**config.mk**
```make
export PLATFORM = asap7
export DESIGN_NAME = audio_select_ctrl
export DESIGN_NICKNAME = d
export VERILOG_FILES = /design/src/rtl/mawg_audio_pkg.sv /design/src/rtl/sel_debounce.sv /design/src/rtl/audio_select_ctrl.sv
export SDC_FILE = /design/constraint.sdc
export NUM_CORES = 1
export LEC_CHECK = 0
export ABC_AREA = 1
export BUFFER_PORTS_ARGS = -buffer_cell BUFx2_ASAP7_75t_R
export CORE_MARGIN = 1
export CORE_UTILIZATION = 62
export CORNER = WC
export DETAILED_ROUTE_END_ITERATION = 10
export GPL_TIMING_DRIVEN = 1
export PLACE_DENSITY = 0.83
export SLEW_MARGIN = 20
export SYNTH_ARGS = -nofsm -noshare
export SYNTH_HDL_FRONTEND = slang
export SYNTH_SLANG_ARGS = --single-unit
```
**constraint.sdc**
```tcl
# times in ps, capacitances in fF
create_clock -name clk -period 1169 [get_ports clk]
set_input_delay 116.9 -clock clk [delete_from_list [all_inputs] [get_ports clk]]
set_output_delay 116.9 -clock clk [all_outputs]
set_load 0.5 [all_outputs]
```
**src/rtl/mawg_audio_pkg.sv**
```systemverilog
`default_nettype none
// ============================================================================
//  Module   : mawg_audio_pkg
//  Brief    : Shared source codes, midscale constant, scheduler state type
//             and select canonicalisation helper for the audio select path.
//  Revision : 1.0 - initial release
// ============================================================================
package mawg_audio_pkg;

    localparam logic [1:0] SEL_MSG   = 2'b00;
    localparam logic [1:0] SEL_MOD   = 2'b01;
    localparam logic [1:0] SEL_DEMOD = 2'b10;

    localparam logic [7:0] MIDSCALE  = 8'h80;

    typedef enum logic [1:0] {
        PLAY     = 2'd0,
        FADE_OUT = 2'd1,
        SWITCH   = 2'd2,
        FADE_IN  = 2'd3
    } state_e;

    // Both 1x switch codes select the demodulated source.
    function automatic logic [1:0] canon_sel(input logic [1:0] raw);
        return raw[1] ? SEL_DEMOD : raw;
    endfunction

endpackage
`default_nettype wire

```
**src/rtl/sel_debounce.sv**
```systemverilog
`default_nettype none
// ============================================================================
//  Module   : sel_debounce
//  Brief    : Accepts a canonical 2-bit select only after it has been held
//             unchanged long enough; the counter saturates once accepted.
//  Revision : 1.0 - initial release
// ============================================================================
module sel_debounce
    import mawg_audio_pkg::*;
#(
    parameter int DEBOUNCE_CYCLES = 1_000_000
) (
    input  logic       clk,
    input  logic       reset,
    input  logic [1:0] i_sel,
    output logic [1:0] o_req_sel
);

    localparam int CNT_W = (DEBOUNCE_CYCLES > 1) ? $clog2(DEBOUNCE_CYCLES) : 1;
    localparam logic [CNT_W-1:0] CNT_LAST = CNT_W'(DEBOUNCE_CYCLES - 1);

    logic [1:0]       cand_q, cand_d;
    logic [CNT_W-1:0] cnt_q,  cnt_d;
    logic [1:0]       req_q,  req_d;

    // Restart the stability count on any change; promote the candidate once it has held.
    always_comb begin
        cand_d = cand_q;
        cnt_d  = cnt_q;
        req_d  = req_q;
        if (i_sel != cand_q) begin
            cand_d = i_sel;
            cnt_d  = '0;
        end else if (cnt_q == CNT_LAST) begin
            req_d  = cand_q;
        end else begin
            cnt_d  = cnt_q + 1'b1;
        end
    end

    // Debounce state registers.
    always_ff @(posedge clk) begin
        if (reset) begin
            cand_q <= SEL_MSG;
            cnt_q  <= '0;
            req_q  <= SEL_MSG;
        end else begin
            cand_q <= cand_d;
            cnt_q  <= cnt_d;
            req_q  <= req_d;
        end
    end

    assign o_req_sel = req_q;

endmodule
`default_nettype wire

```
**src/rtl/audio_select_ctrl.sv**
```systemverilog
`default_nettype none
// ============================================================================
//  Module   : audio_select_ctrl
//  Brief    : Click-free audio source scheduler. Debounces the source switch,
//             fades the current source out, swaps at zero gain, fades back in,
//             and emits one registered offset-binary sample.
//  Revision : 1.0 - initial release
// ============================================================================
module audio_select_ctrl
    import mawg_audio_pkg::*;
#(
    parameter int DEBOUNCE_CYCLES = 1_000_000,
    parameter int STEP_DIV        = 4096,
    parameter int GAIN_W          = 6
) (
    input  logic       clk,
    input  logic       reset,
    input  logic [1:0] sel_req,
    input  logic [7:0] src_msg,
    input  logic [7:0] src_mod,
    input  logic [7:0] src_demod,
    output logic [7:0] to_audio,
    output logic [1:0] active_sel,
    output logic       busy
);

    localparam int PRE_W = (STEP_DIV > 1) ? $clog2(STEP_DIV) : 1;
    localparam logic [PRE_W-1:0]  PRE_LAST = PRE_W'(STEP_DIV - 1);
    localparam logic [GAIN_W:0]   GMAX     = {1'b1, {GAIN_W{1'b0}}};
    localparam int                P_W      = 9 + GAIN_W + 1;

    logic [1:0]       req_sel;
    logic             tick;

    logic [PRE_W-1:0] pre_q,      pre_d;
    state_e           state_q,    state_d;
    logic [GAIN_W:0]  gain_q,     gain_d;
    logic [1:0]       active_q,   active_d;
    logic [7:0]       to_audio_q, to_audio_d;

    logic [7:0]             src_cur;
    logic signed [P_W-1:0]  d_ext;
    logic signed [P_W-1:0]  g_ext;
    logic signed [P_W-1:0]  prod;

    sel_debounce #(
        .DEBOUNCE_CYCLES (DEBOUNCE_CYCLES)
    ) u_sel_debounce (
        .clk       (clk),
        .reset     (reset),
        .i_sel     (canon_sel(sel_req)),
        .o_req_sel (req_sel)
    );

    // Free-running gain-step prescaler; tick on the terminal count.
    always_comb begin
        tick  = (pre_q == PRE_LAST);
        pre_d = tick ? '0 : pre_q + 1'b1;
    end

    // Fade sequencer: transitions use the pre-step gain, the step is applied alongside.
    always_comb begin
        state_d  = state_q;
        gain_d   = gain_q;
        active_d = active_q;
        case (state_q)
            PLAY: begin
                gain_d = GMAX;
                if (req_sel != active_q) state_d = FADE_OUT;
            end
            FADE_OUT: begin
                if (tick && (gain_q != '0)) gain_d = gain_q - 1'b1;
                if (req_sel == active_q)    state_d = FADE_IN;
                else if (gain_q == '0)      state_d = SWITCH;
            end
            SWITCH: begin
                active_d = req_sel;
                gain_d   = '0;
                state_d  = FADE_IN;
            end
            FADE_IN: begin
                if (tick && (gain_q != GMAX)) gain_d = gain_q + 1'b1;
                if (req_sel != active_q)      state_d = FADE_OUT;
                else if (gain_q == GMAX)      state_d = PLAY;
            end
            default: begin
                state_d = PLAY;
                gain_d  = GMAX;
            end
        endcase
    end

    // Gain multiply: the offset-binary MSB flip yields the signed sample directly,
    // and adding midscale back is the same MSB flip on the floored result.
    always_comb begin
        case (active_q)
            SEL_MSG: src_cur = src_msg;
            SEL_MOD: src_cur = src_mod;
            default: src_cur = src_demod;
        endcase
        d_ext      = {{(P_W-7){~src_cur[7]}}, src_cur[6:0]};
        g_ext      = {{(P_W-GAIN_W-1){1'b0}}, gain_q};
        prod       = d_ext * g_ext;
        to_audio_d = MIDSCALE + 8'(prod >>> GAIN_W);
    end

    // State, gain, routing and output sample registers.
    always_ff @(posedge clk) begin
        if (reset) begin
            pre_q      <= '0;
            state_q    <= PLAY;
            gain_q     <= GMAX;
            active_q   <= SEL_MSG;
            to_audio_q <= MIDSCALE;
        end else begin
            pre_q      <= pre_d;
            state_q    <= state_d;
            gain_q     <= gain_d;
            active_q   <= active_d;
            to_audio_q <= to_audio_d;
        end
    end

    assign to_audio   = to_audio_q;
    assign active_sel = active_q;
    assign busy       = (state_q != PLAY);

endmodule
`default_nettype wire

```
### Word level (Yosys, flattened, before mapping)

Index checks and enable logic that the tools add are counted.

| storage, ports and cells | value |
|---|---|
| output and inout port bits | 11 |
| word-level logic and storage cells | 55 |
| input port bits | 28 |
| register bits | 55 |

| cells by class | value |
|---|---|
| multiplexer cells | 11 |
| bitwise logic cells | 2 |
| multipliers | 1 |
| reduce and logical (&&, ||, !) cells | 12 |
| equal/unequal tests | 16 |
| add/sub/neg operators | 5 |

Operators by type and width:

| operator | count |
|---|---|
| case mux 7 bit (4 select lines) | 1 |
| adder 20 x 1 -> 20 bit, second input constant | 1 |
| equality test 20 bit, second input constant | 1 |
| case mux 8 bit (2 select lines) | 1 |
| multiplier 8 x 8 -> 14 bit | 1 |
| two-way mux 7 bit | 2 |
| adder 12 x 1 -> 12 bit, second input constant | 1 |
| equality test 12 bit, second input constant | 1 |
| two-way mux 2 bit | 6 |
| adder 8 bit, first input constant | 1 |
| case mux 2 bit (4 select lines) | 1 |
| adder 7 x 1 -> 7 bit, second input constant | 1 |
| equality test 7 bit, second input constant | 1 |
| zero test 7 bit | 1 |
| inequality test 7 bit, second input constant | 1 |
| nonzero test 7 bit | 1 |
| subtractor 7 x 1 -> 7 bit, second input constant | 1 |
| inequality test 2 bit, second input constant | 3 |
| inequality test 3 bit, second input constant | 2 |
| equality test 2 x 1 -> 1 bit, second input constant | 2 |
| equality test 2 bit, second input constant | 2 |
| zero test 2 bit | 2 |
| inequality test 2 bit | 2 |
| AND reduction 2 bit | 2 |
| other kinds (6) | 9 |

### Longest topological paths before layout

Gate-level depths: netlist (run 1).

| logic depth | value |
|---|---|
| depth in word-level cells | 5 |
| depth in mapped cells | 22 |
| depth with buffers taken out | 21 |

### By module

From an unflattened synthesis (run 1), not the netlist that was laid out.

| unflattened totals | value |
|---|---|
| cell total of the unflattened synthesis | 715 |
| area, all modules | 82.406 µm² |

Modules (own cells, without submodules):

| module | times used | cells each | seq. area each (µm²) | area each (µm²) |
|---|---|---|---|---|
| audio_select_ctrl | 1 | 556 | 9.040 | 61.586 |
| sel_debounce | 1 | 159 | 6.998 | 20.820 |

### Worst setup path before layout (run 1)

Ideal clock, no wire load.

| timing path | value |
|---|---|
| path type | reg2reg |
| start | register active_q[1], in the netlist active_sel[1] |
| end | register to_audio_q[6], in the netlist to_audio[6] |
| setup time | 30.0 ps |
| data arrival time | 939.3 ps |
| clock period less this slack | 969.3 ps |
| stages on the path, launching flop included | 19 |
| slack | 199.7 ps |
| data required time | 1139.0 ps |
| path through | DFFHQNx1 BUFx6f AND2x4 AO22x1 AO21x1 NAND2x1 FAx1 FAx1 INVx1 FAx1 INVx1 FAx1 XOR2x2 NAND2x1 OAI21x1 AND2x2 OAI21x1 AND2x2 NOR2x1 |

| on the way | value |
|---|---|
| word-level cells in the longest chain between the ends | 5 |
| elaborated cells on any way between the ends | 6 |

RTL lines:

| element | line | source |
|---|---|---|
| from (decl) | audio_select_ctrl.sv:38 | `logic [1:0] active_q, active_d;` |
| from (signal assigned) | audio_select_ctrl.sv:119 | `active_q <= active_d;` |
| equality test 2 x 1 -> 1 bit or zero test 2 bit (tied branches) | audio_select_ctrl.sv:96 | `case (active_q)` |
| case mux 8 bit (2 select lines) * | audio_select_ctrl.sv:96 |  |
| NOT 1 bit | audio_select_ctrl.sv:101 | `d_ext = {{(P_W-7){~src_cur[7]}}, src_cur[6:0]};` |
| multiplier 8 x 8 -> 14 bit * | audio_select_ctrl.sv:103 | `prod = d_ext * g_ext;` |
| adder 8 bit * | audio_select_ctrl.sv:104 | `to_audio_d = MIDSCALE + 8'(prod >>> GAIN_W);` |
| to (signal assigned) | audio_select_ctrl.sv:120 | `to_audio_q <= to_audio_d;` |
| to (decl) | audio_select_ctrl.sv:39 | `logic [7:0] to_audio_q, to_audio_d;` |

Every way passes the cells marked *; elsewhere a longest branch is shown, timed or not.
A chain may end at the register's enable or synchronous reset.

### Final worst setup path (run 1)

| timing path | value |
|---|---|
| start | register active_q[1], in the netlist active_sel[1] |
| end | register to_audio_q[7], in the netlist to_audio[7] |

Same word-level chain as after synthesis.

==> results of run 1 <==
[registers in the layout, summed over array words and instances (netlist names)]
register / cells
u_sel_debounce.o_req_sel: 2
state_q: 2
active_sel: 2
gain_q: 7
pre_q: 12
u_sel_debounce.cnt_q: 20
u_sel_debounce.cand_q: 2
to_audio: 8
[stage by stage]
| stage | instances | util | cell area (um2) |
|---|---|---|---|
| 6_report | 749 | 0.685 | 77.5 |
| 5_1_grt | 749 | 0.685 | 77.5 |
| 4_1_cts | 749 | 0.685 | 77.5 |
| 3_5_place_dp | 741 | 0.672 | 76.0 |
| 3_3_place_gp | 741 | 0.672 | 76.0 |
| 2_1_floorplan | 643 | - | 72.4 |
[cells in the final DEF (no fill, tap or decap), types with 4 or more instances in the layout]
master / instances
INVx1_ASAP7_75t_R: 132
DFFHQNx1_ASAP7_75t_R: 54
AOI21x1_ASAP7_75t_R: 28
BUFx2_ASAP7_75t_R: 40
NOR2x1_ASAP7_75t_R: 43
AND5x1_ASAP7_75t_R: 4
NAND2x1_ASAP7_75t_R: 80
XNOR2x2_ASAP7_75t_R: 5
AND3x1_ASAP7_75t_R: 35
OA21x2_ASAP7_75t_R: 20
BUFx4_ASAP7_75t_R: 5
AO21x1_ASAP7_75t_R: 20
AND2x2_ASAP7_75t_R: 46
FAx1_ASAP7_75t_R: 35
OA211x2_ASAP7_75t_R: 8
XOR2x2_ASAP7_75t_R: 34
OAI21x1_ASAP7_75t_R: 34
OR3x1_ASAP7_75t_R: 15
NAND3x1_ASAP7_75t_R: 4
[worst reg2reg max path, stage delays in order, from the launching register on]
cell and delay [ps]:
DFFHQNx2_ASAP7_75t_R 142, INVx3_ASAP7_75t_R 54, NOR2x2_ASAP7_75t_R 40, AOI221x1_ASAP7_75t_R 101
OAI21x1_ASAP7_75t_R 43, NOR2x1_ASAP7_75t_R 24, XOR2x2_ASAP7_75t_R 56, FAx1_ASAP7_75t_R 97
FAx1_ASAP7_75t_R 77, INVx1_ASAP7_75t_R 31, FAx1_ASAP7_75t_R 125, XOR2x2_ASAP7_75t_R 82
INVx1_ASAP7_75t_R 25, NOR2x1_ASAP7_75t_R 26, NAND2x1_ASAP7_75t_R 17, OA211x2_ASAP7_75t_R 61
OAI21x1_ASAP7_75t_R 17, AOI21x1_ASAP7_75t_R 18, NAND2x1_ASAP7_75t_R 21
[cell families after synthesis]
group                      synth area share
xor gates and xnor gates             0.0912
and+or+nand+nor                       0.293
AOI/OAI and AO/OA                     0.186
DFF                                   0.222
buffers and inverters                 0.104
adders and majority gates             0.104
[metal layers]
metal | share of wire | track usage
M2 | 0.38 | 0.206
M3 | 0.51 | 0.197
M4 | 0.10 | 0.0257
M5 | 0.0069 | 0.00803
M6 | 0 | 0
M7 | 0 | 0
[how the worst max path moves through the flow]
stage                              to  slack (ps)
6_report       to_audio[7]$_SDFF_PP1_          92
5_1_grt        to_audio[7]$_SDFF_PP1_          33
4_1_cts        to_audio[7]$_SDFF_PP1_          59
3_5_place_dp   to_audio[7]$_SDFF_PP1_          65
3_3_place_gp   to_audio[7]$_SDFF_PP1_         100
2_1_floorplan  to_audio[6]$_SDFF_PP0_         200
[area by class of cell]
class / instances / area share
inverter: 134 / 0.0765
tap: 78 / 0.0293
multi-input combinational: 434 / 0.630
sequential: 55 / 0.207
clock buffer: 7 / 0.0149
clock inverter: 1 / 0.00451
timing repair buffer: 40 / 0.0376
[timing repair]
item / in CTS / in global routing
hold buffers: 0 / 0
setup buffers: 0 / 0
endpoints found under the setup margin: 0 / 1
resized for setup: 0 / 1
==> metrics.md, run 1 <==
| Metric | Value |
|---|---|
| Run status | `finished clean` |
| Transition time at the pin with the least slew margin | `191 ps` |
| M4 routed WL | `117 um` |
| Crit-path most repeated cell | `FAx1_ASAP7_75t_R` |
| Top cells by area in the synthesized netlist | `DFFHQNx1_ASAP7_75t_R (22%), FAx1_ASAP7_75t_R (9.9%), NAND2x1_ASAP7_75t_R (9.7%)` |
| M3 routed wirelength | `600 um` |
| CTS buffer count | `5` |
| Worst reg2reg path depth | `18` |
| Number of H-tree branching levels | `2` |
| Fraction of synthesis flops using an asynchronous set or reset pin | `0` |
| Area of the core | `113 um2` |
| Die W | `12.8 um` |
| Distinct cells, synth | `36` |
| Layout area overhead | `7.09%` |
| Grt ovf | `0` |
| Predominant post-synthesis flop cell | `DFFHQNx1_ASAP7_75t_R` |
| Worst path depth | `18` |
| Worst relative slew slack | `0.403` |
| Commonest cells in the synthesized netlist | `INVx1_ASAP7_75t_R (132), NAND2x1_ASAP7_75t_R (80), DFFHQNx1_ASAP7_75t_R (55)` |
| Clock input transition at the sequential cells of the worst setup and hold paths | `48 ps` |
| Setup repair after global routing missed its margin | `false` |
| Post-synthesis cell type with the largest combined area | `DFFHQNx1_ASAP7_75t_R` |
| Sum of net half-perimeters after detailed placement | `994 um` |
| Largest net degree at the start of global routing | `19` |
| Final Routed Wirelength | `1170 um` |
| Number of global-route vias before repair | `4,879` |
| Critical path origin | `active_sel[1]$_SDFFE_PP0P_` |
| Launch point of the worst hold path | `sel_req[0]` |
| Instance count along the most critical hold path | `2` |
| Largest stage delay on the critical path | `142 ps` |
| Library cell used as clock root buffer | `BUFx4_ASAP7_75t_R` |
| Number of filler instances in the final layout | `587` |
| Post-route setup TNS | `0 ps` |
| Worst Setup Path Type | `reg2reg` |
| Total area of multi-input combinational cells | `48.9 um2` |
| Crit start category | `flop` |
| Number of vias in the routed layout | `4,883` |
| Upper clock frequency limit | `928 MHz` |
| Number of violations of the max-capacitance limit | `0` |
| Worst Hold Slack | `57.8 ps` |
| Most used standard cell by instance count after synthesis | `INVx1_ASAP7_75t_R` |
| Post-synthesis cell count | `643` |
| Highest fanout seen on the critical path | `11` |
| Register cell area after layout | `16.1 um2` |
| Cell breakdown of the critical path | `INVx3, NOR2x2, AOI221x1, OAI21x1, NOR2x1, XOR2x2, FAx1, FAx1, INVx1, FAx1, XOR2x2, INVx1, NOR2x1, NAND2x1, OA211x2, OAI21x1, AOI21x1, NAND2x1` |
| Synthesized area divided by synthesized cell count | `0.113 um2` |
| Area of the die | `164 um2` |
| Required time at the endpoint of the critical path | `1235 ps` |
| Share of the clock period used by the worst path | `0.922` |
| Kind of capture point of the worst setup path | `flop` |
| Setup slack of the worst register-to-register path | `92 ps` |
| Detailed-route vias per instance | `6.52` |
| Routed length on M2 | `440 um` |
| Site Rows | `39` |
| WL/cell | `1.56 um` |
| Diode count | `0` |
| Worst Skew | `7.63 ps` |
| PortBufs | `38` |
| Number of clock sinks seen by CTS | `55` |
| Drt pass-1 iters | `4` |
| Share of the yosys chip area belonging to registers | `0.222` |
| Data arrival time of the critical path | `1143 ps` |
| Max-slew violation total from the final report | `0` |
| Post-placement worst setup slack | `64.6 ps` |
| Cell class contributing the biggest share of worst-path delay | `adder cells` |
| Final #Nets | `733` |
| Post-synth net total | `706` |
| Cell at the slowest stage of the critical path | `DFFHQNx2_ASAP7_75t_R` |
| First-pass GRT wire length | `2050 um` |
| End of the worst register-to-register path | `to_audio[7]$_SDFF_PP1_` |
| Final setup violation count | `0` |
| Number of buffers on the longest clock path | `2` |
| Starting density of the core | `0.640` |
| Final count of hold timing violations | `0` |
| Routability congestion estimate from global placement | `0.511` |
| Iter 0 DRT Violations | `103` |
| Fin worst setup slack | `91.7 ps` |
| Crit path time final | `1077 ps` |
| Count of nets left with antenna violations after detail routing | `0` |
| Flops & latches, synth | `55` |
| Share of cells above drive strength 1 | `0.258` |
| Area of the mapped netlist | `72.4 um2` |
| R2r startpoint | `active_sel[1]$_SDFFE_PP0P_` |
| Min-delay worst type | `in2reg` |
| Count of unresolved DRC violations after routing | `0` |
| GRT Util Overall | `0.0906` |
| CTS tree | `built` |
| Area share of the largest cell type after synthesis | `0.222` |
| Source-to-sink clock delay at the later pin of the worst-skew pair | `88 ps` |
| Worst path buffer plus inverter count | `3` |
| I/O pin count | `39` |
| Syn. warnings | `1` |
| Worst Hold Endpoint | `u_sel_debounce.cand_q[0]$_SDFFE_PP0P_` |
| Die outline height | `12.8 um` |
Power of run 1 is not shown: default switching activity piles up to over one toggle a cycle in this logic, so the estimate is an artifact.
==> inputs of run 2 (changes only) <==
--- a/config.mk
+++ b/config.mk
@@ -11,7 +11,7 @@
 export CORE_UTILIZATION = 62
 export CORNER = WC
 export DETAILED_ROUTE_END_ITERATION = 10
-export GPL_TIMING_DRIVEN = 1
+export GPL_TIMING_DRIVEN = 0
 export PLACE_DENSITY = 0.83
 export SLEW_MARGIN = 20
 export SYNTH_ARGS = -nofsm -noshare
==> metrics.md, run 2 (same netlist as run 1, synthesis figures left out) <==
| Metric | Value |
|---|---|
| Data arrival time of the critical path | `1121 ps (was 1143 ps)` |
| Number of clock sinks seen by CTS | `55 (unchanged)` |
| Worst path buffer plus inverter count | `6 (was 3)` |
| Critical path origin | `active_sel[1]$_SDFFE_PP0P_ (unchanged)` |
| Sum of net half-perimeters after detailed placement | `982 um (was 994 um)` |
| Worst reg2reg path depth | `20 (was 18)` |
| Crit path time final | `1055 ps (was 1077 ps)` |
| Final standard cell count with taps included and fillers excluded | `767 (was 749)` |
| Setup slack of the worst register-to-register path | `114 ps (was 92 ps)` |
| Detailed-route vias per instance | `6.32 (was 6.52)` |
| Highest-count cells in the layout ignoring fill and taps | `INVx1_ASAP7_75t_R (132), NAND2x1_ASAP7_75t_R (80), BUFx2_ASAP7_75t_R (57), DFFHQNx1_ASAP7_75t_R (55), AND2x2_ASAP7_75t_R (46) (was INVx1_ASAP7_75t_R (132), NAND2x1_ASAP7_75t_R (80), DFFHQNx1_ASAP7_75t_R (54), AND2x2_ASAP7_75t_R (46), NOR2x1_ASAP7_75t_R (43))` |
| Routability congestion estimate from global placement | `0.527 (was 0.511)` |
| CTS buffer count | `5 (unchanged)` |
| Site Rows | `39 (unchanged)` |
| Share of the clock period used by the worst path | `0.903 (was 0.922)` |
| Grt ovf | `0 (unchanged)` |
| Cell breakdown of the critical path | `BUFx6f, AND2x4, AOI221x1, NAND2x2, INVx1, FAx1, INVx1, FAx1, INVx1, FAx1, INVx1, FAx1, XOR2x2, INVx1, NOR2x1, NAND2x1, OA211x2, OAI21x1, AOI21x1, NAND2x1 (was INVx3, NOR2x2, AOI221x1, OAI21x1, NOR2x1, XOR2x2, FAx1, FAx1, INVx1, FAx1, XOR2x2, INVx1, NOR2x1, NAND2x1, OA211x2, OAI21x1, AOI21x1, NAND2x1)` |
| Crit-path most repeated cell | `INVx1_ASAP7_75t_R (was FAx1_ASAP7_75t_R)` |
| Transition time at the pin with the least slew margin | `185 ps (was 191 ps)` |
| Min-delay worst type | `in2reg (unchanged)` |
| CTS tree | `built (unchanged)` |
| Count of nets left with antenna violations after detail routing | `0 (unchanged)` |
| Number of vias in the routed layout | `4,851 (was 4,883)` |
| Number of violations of the max-capacitance limit | `0 (unchanged)` |
| Register with the highest flop count | `u_sel_debounce.cnt_q (unchanged)` |
| Largest stage delay on the critical path | `127 ps (was 142 ps)` |
| Count of buffers added by post-CTS timing repair for setup | `0 (unchanged)` |
| Final setup violation count | `0 (unchanged)` |
| Library cell used as clock root buffer | `BUFx4_ASAP7_75t_R (unchanged)` |
| First-pass GRT wire length | `2020 um (was 2050 um)` |
| Worst path depth | `20 (was 18)` |
| Final #Nets | `751 (was 733)` |
| Crit start category | `flop (unchanged)` |
| Number of buffers on the longest clock path | `2 (unchanged)` |
| Number of global-route vias before repair | `4,759 (was 4,879)` |
| Required time at the endpoint of the critical path | `1234 ps (was 1235 ps)` |
| Die outline height | `12.8 um (unchanged)` |
| Layout area overhead | `8.66% (was 7.09%)` |
| WL/cell | `1.49 um (was 1.56 um)` |
| Diode count | `0 (unchanged)` |
| Die W | `12.8 um (unchanged)` |
| Count of unresolved DRC violations after routing | `0 (unchanged)` |
| Post-placement worst setup slack | `114 ps (was 64.6 ps)` |
| Post-route setup TNS | `0 ps (unchanged)` |
| I/O pin count | `39 (unchanged)` |
| Worst Setup Path Type | `reg2reg (unchanged)` |
| Hold-fix buffers, CTS | `0 (unchanged)` |
| Area of the core | `113 um2 (unchanged)` |
| Largest net degree at the start of global routing | `17 (was 19)` |
| Highest fanout seen on the critical path | `10 (was 11)` |
| Fin worst setup slack | `114 ps (was 91.7 ps)` |
| Max-slew violation total from the final report | `0 (unchanged)` |
| Area of the die | `164 um2 (unchanged)` |
| PortBufs | `38 (unchanged)` |
| End of the worst register-to-register path | `to_audio[7]$_SDFF_PP1_ (unchanged)` |
| Final count of hold timing violations | `0 (unchanged)` |
| Iter 0 DRT Violations | `94 (was 103)` |
| Starting density of the core | `0.640 (unchanged)` |
| Cell class contributing the biggest share of worst-path delay | `adder cells (unchanged)` |
| Instance count along the most critical hold path | `2 (unchanged)` |
| Flip-flop count of the largest register, all copies and words added | `20 (unchanged)` |
| Worst relative slew slack | `0.422 (was 0.403)` |
| Placed cells | `759 (was 741)` |
| R2r startpoint | `active_sel[1]$_SDFFE_PP0P_ (unchanged)` |
| Source-to-sink clock delay at the later pin of the worst-skew pair | `87 ps (was 88 ps)` |
| Worst Skew | `6.22 ps (was 7.63 ps)` |
| Worst setup path endpoint | `to_audio[7]$_SDFF_PP1_ (unchanged)` |
| Kind of capture point of the worst setup path | `flop (unchanged)` |
| Worst Hold Slack | `57.4 ps (was 57.8 ps)` |
| Number of H-tree branching levels | `2 (unchanged)` |
| Share of cells above drive strength 1 | `0.276 (was 0.258)` |
| GRT Util Overall | `0.0905 (was 0.0906)` |
| Run status | `finished clean (unchanged)` |
| Leading cell type in the layout, fill and taps excluded | `INVx1_ASAP7_75t_R (unchanged)` |
| Clock input transition at the sequential cells of the worst setup and hold paths | `44 ps (was 48 ps)` |
| PostCTS Resize Cnt | `0 (unchanged)` |
| Final Routed Wirelength | `1150 um (was 1170 um)` |
| Setup repair after global routing missed its margin | `false (unchanged)` |
| Upper clock frequency limit | `947 MHz (was 928 MHz)` |
| Drt pass-1 iters | `3 (was 4)` |
| Cell at the slowest stage of the critical path | `FAx1_ASAP7_75t_R (was DFFHQNx2_ASAP7_75t_R)` |
[run 2: cell types whose count changed in the layout (fill, tap and decap cells not counted)]
| cell | delta |
|---|---|
| BUFx2_ASAP7_75t_R | +17 |
| BUFx4f_ASAP7_75t_R | +1 |
| BUFx6f_ASAP7_75t_R | +1 |
| CKINVDCx6p67_ASAP7_75t_R | -1 |
| DFFHQNx1_ASAP7_75t_R | +1 |
| DFFHQNx2_ASAP7_75t_R | -1 |
[run 2: how the worst min path moves through the flow]
stage,startpoint,end,slack (ps)
floorplan,u_sel_debounce.cnt_q[18]$_SDFFE_PP0N_,u_sel_debounce.cnt_q[18]$_SDFFE_PP0N_,76
global placement,u_sel_debounce.cnt_q[18]$_SDFFE_PP0N_,u_sel_debounce.cnt_q[18]$_SDFFE_PP0N_,79
detailed placement,u_sel_debounce.cnt_q[18]$_SDFFE_PP0N_,u_sel_debounce.cnt_q[18]$_SDFFE_PP0N_,79
CTS,sel_req[0],u_sel_debounce.cand_q[0]$_SDFFE_PP0P_,57
global route,sel_req[0],u_sel_debounce.cand_q[0]$_SDFFE_PP0P_,54
finish,sel_req[0],u_sel_debounce.cand_q[0]$_SDFFE_PP0P_,57
[run 2: metal layers]
layer  track usage  routed length [um]  up-vias
M1               -                   -     2006
M2           0.208                 441     2633
M3           0.191                 582      200
M4          0.0250                 108       12
M5          0.0138                  12        0
M6               0                   0        0
M7               0                   0        -
[run 2: per-stage QoR]
stage          instance area (um2)   util
3_3_place_gp                  77.4  0.684
5_1_grt                       78.7  0.695
6_report                      78.7  0.695
3_5_place_dp                  77.4  0.684
4_1_cts                       78.7  0.695
2_1_floorplan                 72.4      -
[run 2: area by class of cell]
type | count | area (um2)
repair buffers | 38 | 2.77
flip-flops and latches | 55 | 16.0
well taps | 78 | 2.27
inverters | 134 | 5.93
fillers | 609 | 34.5
multi-input cells | 434 | 48.9
clock buffers | 8 | 1.22
plain buffers | 20 | 1.57
Power of run 2 is left out for the same reason.
==> inputs of run 3 (changes only) <==
--- a/config.mk
+++ b/config.mk
@@ -6,13 +6,13 @@
 export NUM_CORES = 1
 export LEC_CHECK = 0
 export ABC_AREA = 1
-export BUFFER_PORTS_ARGS = -buffer_cell BUFx2_ASAP7_75t_R
 export CORE_MARGIN = 1
-export CORE_UTILIZATION = 62
+export CORE_UTILIZATION = 64
 export CORNER = WC
 export DETAILED_ROUTE_END_ITERATION = 10
+export DONT_BUFFER_PORTS = 1
 export GPL_TIMING_DRIVEN = 0
-export PLACE_DENSITY = 0.83
+export PLACE_DENSITY = 0.82
 export SLEW_MARGIN = 20
 export SYNTH_ARGS = -nofsm -noshare
 export SYNTH_HDL_FRONTEND = slang
==> metrics.md, run 3 (same netlist as run 1, synthesis figures left out) <==
| Metric | Value |
|---|---|
| Run status | `finished clean (unchanged)` |
| Diode count | `0 (unchanged)` |
| Crit-path most repeated cell | `FAx1_ASAP7_75t_R (was INVx1_ASAP7_75t_R)` |
| Count of unresolved DRC violations after routing | `0 (unchanged)` |
| Worst Hold Slack | `9.95 ps (was 57.4 ps)` |
| Cell breakdown of the critical path | `BUFx6f, AND2x4, AO22x1, AO21x1, NAND2x1, FAx1, FAx1, INVx1, FAx1, INVx1, FAx1, XOR2x2, NAND2x1, OAI21x1, AND2x2, OAI21x1, AND2x2, NOR2x1 (was BUFx6f, AND2x4, AOI221x1, NAND2x2, INVx1, FAx1, INVx1, FAx1, INVx1, FAx1, INVx1, FAx1, XOR2x2, INVx1, NOR2x1, NAND2x1, OA211x2, OAI21x1, AOI21x1, NAND2x1)` |
| Upper clock frequency limit | `928 MHz (was 947 MHz)` |
| Drt pass-1 iters | `3 (unchanged)` |
| Number of H-tree branching levels | `2 (unchanged)` |
| Source-to-sink clock delay at the later pin of the worst-skew pair | `92 ps (was 87 ps)` |
| Iter 0 DRT Violations | `40 (was 94)` |
| Highest-count cells in the layout ignoring fill and taps | `INVx1_ASAP7_75t_R (132), NAND2x1_ASAP7_75t_R (80), DFFHQNx1_ASAP7_75t_R (55), AND2x2_ASAP7_75t_R (46), NOR2x1_ASAP7_75t_R (43) (was INVx1_ASAP7_75t_R (132), NAND2x1_ASAP7_75t_R (80), BUFx2_ASAP7_75t_R (57), DFFHQNx1_ASAP7_75t_R (55), AND2x2_ASAP7_75t_R (46))` |
| Worst Setup Path Type | `reg2reg (unchanged)` |
| Cell at the slowest stage of the critical path | `FAx1_ASAP7_75t_R (unchanged)` |
| Layout area overhead | `4.17% (was 8.66%)` |
| I/O pin count | `39 (unchanged)` |
| Flip-flop count of the largest register, all copies and words added | `20 (unchanged)` |
| End of the worst register-to-register path | `to_audio[6]$_SDFF_PP0_ (was to_audio[7]$_SDFF_PP1_)` |
| Worst reg2reg path depth | `18 (was 20)` |
| Worst path buffer plus inverter count | `3 (was 6)` |
| Area of the die | `160 um2 (was 164 um2)` |
| Register with the highest flop count | `u_sel_debounce.cnt_q (unchanged)` |
| Cell area after layout | `75.4 um2 (was 78.7 um2)` |
| Die outline height | `12.6 um (was 12.8 um)` |
| WL/cell | `1.55 um (was 1.49 um)` |
| Kind of capture point of the worst setup path | `flop (unchanged)` |
| Number of violations of the max-capacitance limit | `0 (unchanged)` |
| Min-delay worst type | `in2reg (unchanged)` |
| Count of buffers added by post-CTS timing repair for setup | `0 (unchanged)` |
| Setup repair after global routing missed its margin | `false (unchanged)` |
| CTS tree | `built (unchanged)` |
| Share of the clock period used by the worst path | `0.922 (was 0.903)` |
| Leading cell type in the layout, fill and taps excluded | `INVx1_ASAP7_75t_R (unchanged)` |
| Fin worst setup slack | `91.6 ps (was 114 ps)` |
| Crit path time final | `1077 ps (was 1055 ps)` |
| Data arrival time of the critical path | `1144 ps (was 1121 ps)` |
| CTS buffer count | `5 (unchanged)` |
| First-pass GRT wire length | `2000 um (was 2020 um)` |
| Crit start category | `flop (unchanged)` |
| Library cell used as clock root buffer | `BUFx2_ASAP7_75t_R (was BUFx4_ASAP7_75t_R)` |
| Worst Skew | `12.2 ps (was 6.22 ps)` |
| Worst Hold Endpoint | `u_sel_debounce.cand_q[0]$_SDFFE_PP0P_ (unchanged)` |
| Number of buffers on the longest clock path | `2 (unchanged)` |
| Required time at the endpoint of the critical path | `1236 ps (was 1234 ps)` |
| Area of the core | `111 um2 (was 113 um2)` |
| Critical path origin | `active_sel[1]$_SDFFE_PP0P_ (unchanged)` |
| Clock input transition at the sequential cells of the worst setup and hold paths | `80 ps (was 44 ps)` |
| Worst relative slew slack | `0.392 (was 0.422)` |
| Detailed-route vias per instance | `6.44 (was 6.32)` |
| Number of clock sinks seen by CTS | `55 (unchanged)` |
| Die W | `12.6 um (was 12.8 um)` |
| Largest stage delay on the critical path | `135 ps (was 127 ps)` |
| Count of nets left with antenna violations after detail routing | `0 (unchanged)` |
| Share of cells above drive strength 1 | `0.233 (was 0.276)` |
| Final setup violation count | `0 (unchanged)` |
| Grt ovf | `0 (unchanged)` |
| Launch point of the worst hold path | `sel_req[0] (unchanged)` |
| Transition time at the pin with the least slew margin | `194 ps (was 185 ps)` |
| PostCTS Resize Cnt | `0 (unchanged)` |
| Largest net degree at the start of global routing | `18 (was 17)` |
| Post-route setup TNS | `0 ps (unchanged)` |
| Cell class contributing the biggest share of worst-path delay | `adder cells (unchanged)` |
| GRT Util Overall | `0.0909 (was 0.0905)` |
| Highest fanout seen on the critical path | `10 (unchanged)` |
| Final count of hold timing violations | `0 (unchanged)` |
| Sum of net half-perimeters after detailed placement | `964 um (was 982 um)` |
| Max-slew violation total from the final report | `0 (unchanged)` |
| Starting density of the core | `0.650 (was 0.640)` |
| Number of vias in the routed layout | `4,695 (was 4,851)` |
| R2r startpoint | `active_sel[1]$_SDFFE_PP0P_ (unchanged)` |
| Instance count along the most critical hold path | `1 (was 2)` |
| PortBufs | `0 (was 38)` |
| Final Routed Wirelength | `1130 um (was 1150 um)` |
| Site Rows | `39 (unchanged)` |
| Number of global-route vias before repair | `4,699 (was 4,759)` |
| Post-placement worst setup slack | `112 ps (was 114 ps)` |
| Setup slack of the worst register-to-register path | `92 ps (was 114 ps)` |
| Routability congestion estimate from global placement | `0.560 (was 0.527)` |
| Final #Nets | `713 (was 751)` |
| Instance area at placement | `74.7 um2 (was 77.4 um2)` |
| Hold-fix buffers, CTS | `0 (unchanged)` |
==> run 3: worst max path at each step <==
| stage | cells after the start | slack (ps) | endpoint |
|---|---|---|---|
| floorplan | 18 | 200 | to_audio[6]$_SDFF_PP0_ |
| global placement | 18 | 134 | to_audio[6]$_SDFF_PP0_ |
| detailed placement | 18 | 112 | to_audio[6]$_SDFF_PP0_ |
| CTS | 18 | 92 | to_audio[6]$_SDFF_PP0_ |
| global route | 20 | 46 | to_audio[7]$_SDFF_PP1_ |
| finish | 18 | 92 | to_audio[6]$_SDFF_PP0_ |
==> run 3: per-layer routing <==
metal	track usage	up-vias	part of all wire	wire length (um)
M1	-	1933	-	-
M2	0.192	2572	0.36	408
M3	0.204	168	0.55	617
M4	0.0215	22	0.074	84
M5	0.0206	0	0.018	20
M6	0	0	0	0
M7	0	-	0	0
==> run 3: through the flow <==
stage / cells / utilization
final: 729 / 0.677
after global routing: 729 / 0.677
after CTS: 729 / 0.677
after detailed placement: 721 / 0.670
after global placement: 721 / 0.670
after floorplan: 643 / -
==> run 3: cell type report <==
cell class              count  area (um2)
clock inverters             2       0.175
clock buffers               6       0.569
plain buffers              20        1.57
inverters                 134        5.93
well taps                  78        2.27
multi-input cells         434        48.9
fillers                   571        36.0
flip-flops and latches     55        16.0
==> run 3: worst register-to-register path, delay by kind of cell, from the launching register on <==
| kind | cells | stage delay (ps) |
|---|---|---|
| and+or+nand+nor | 6 | 193 |
| DFF | 1 | 117 |
| adders and majority gates | 4 | 399 |
| AOI/OAI and AO/OA | 4 | 153 |
| xor gates and xnor gates | 1 | 86 |
| buffers and inverters | 3 | 106 |
Power of run 3 is left out for the same reason.
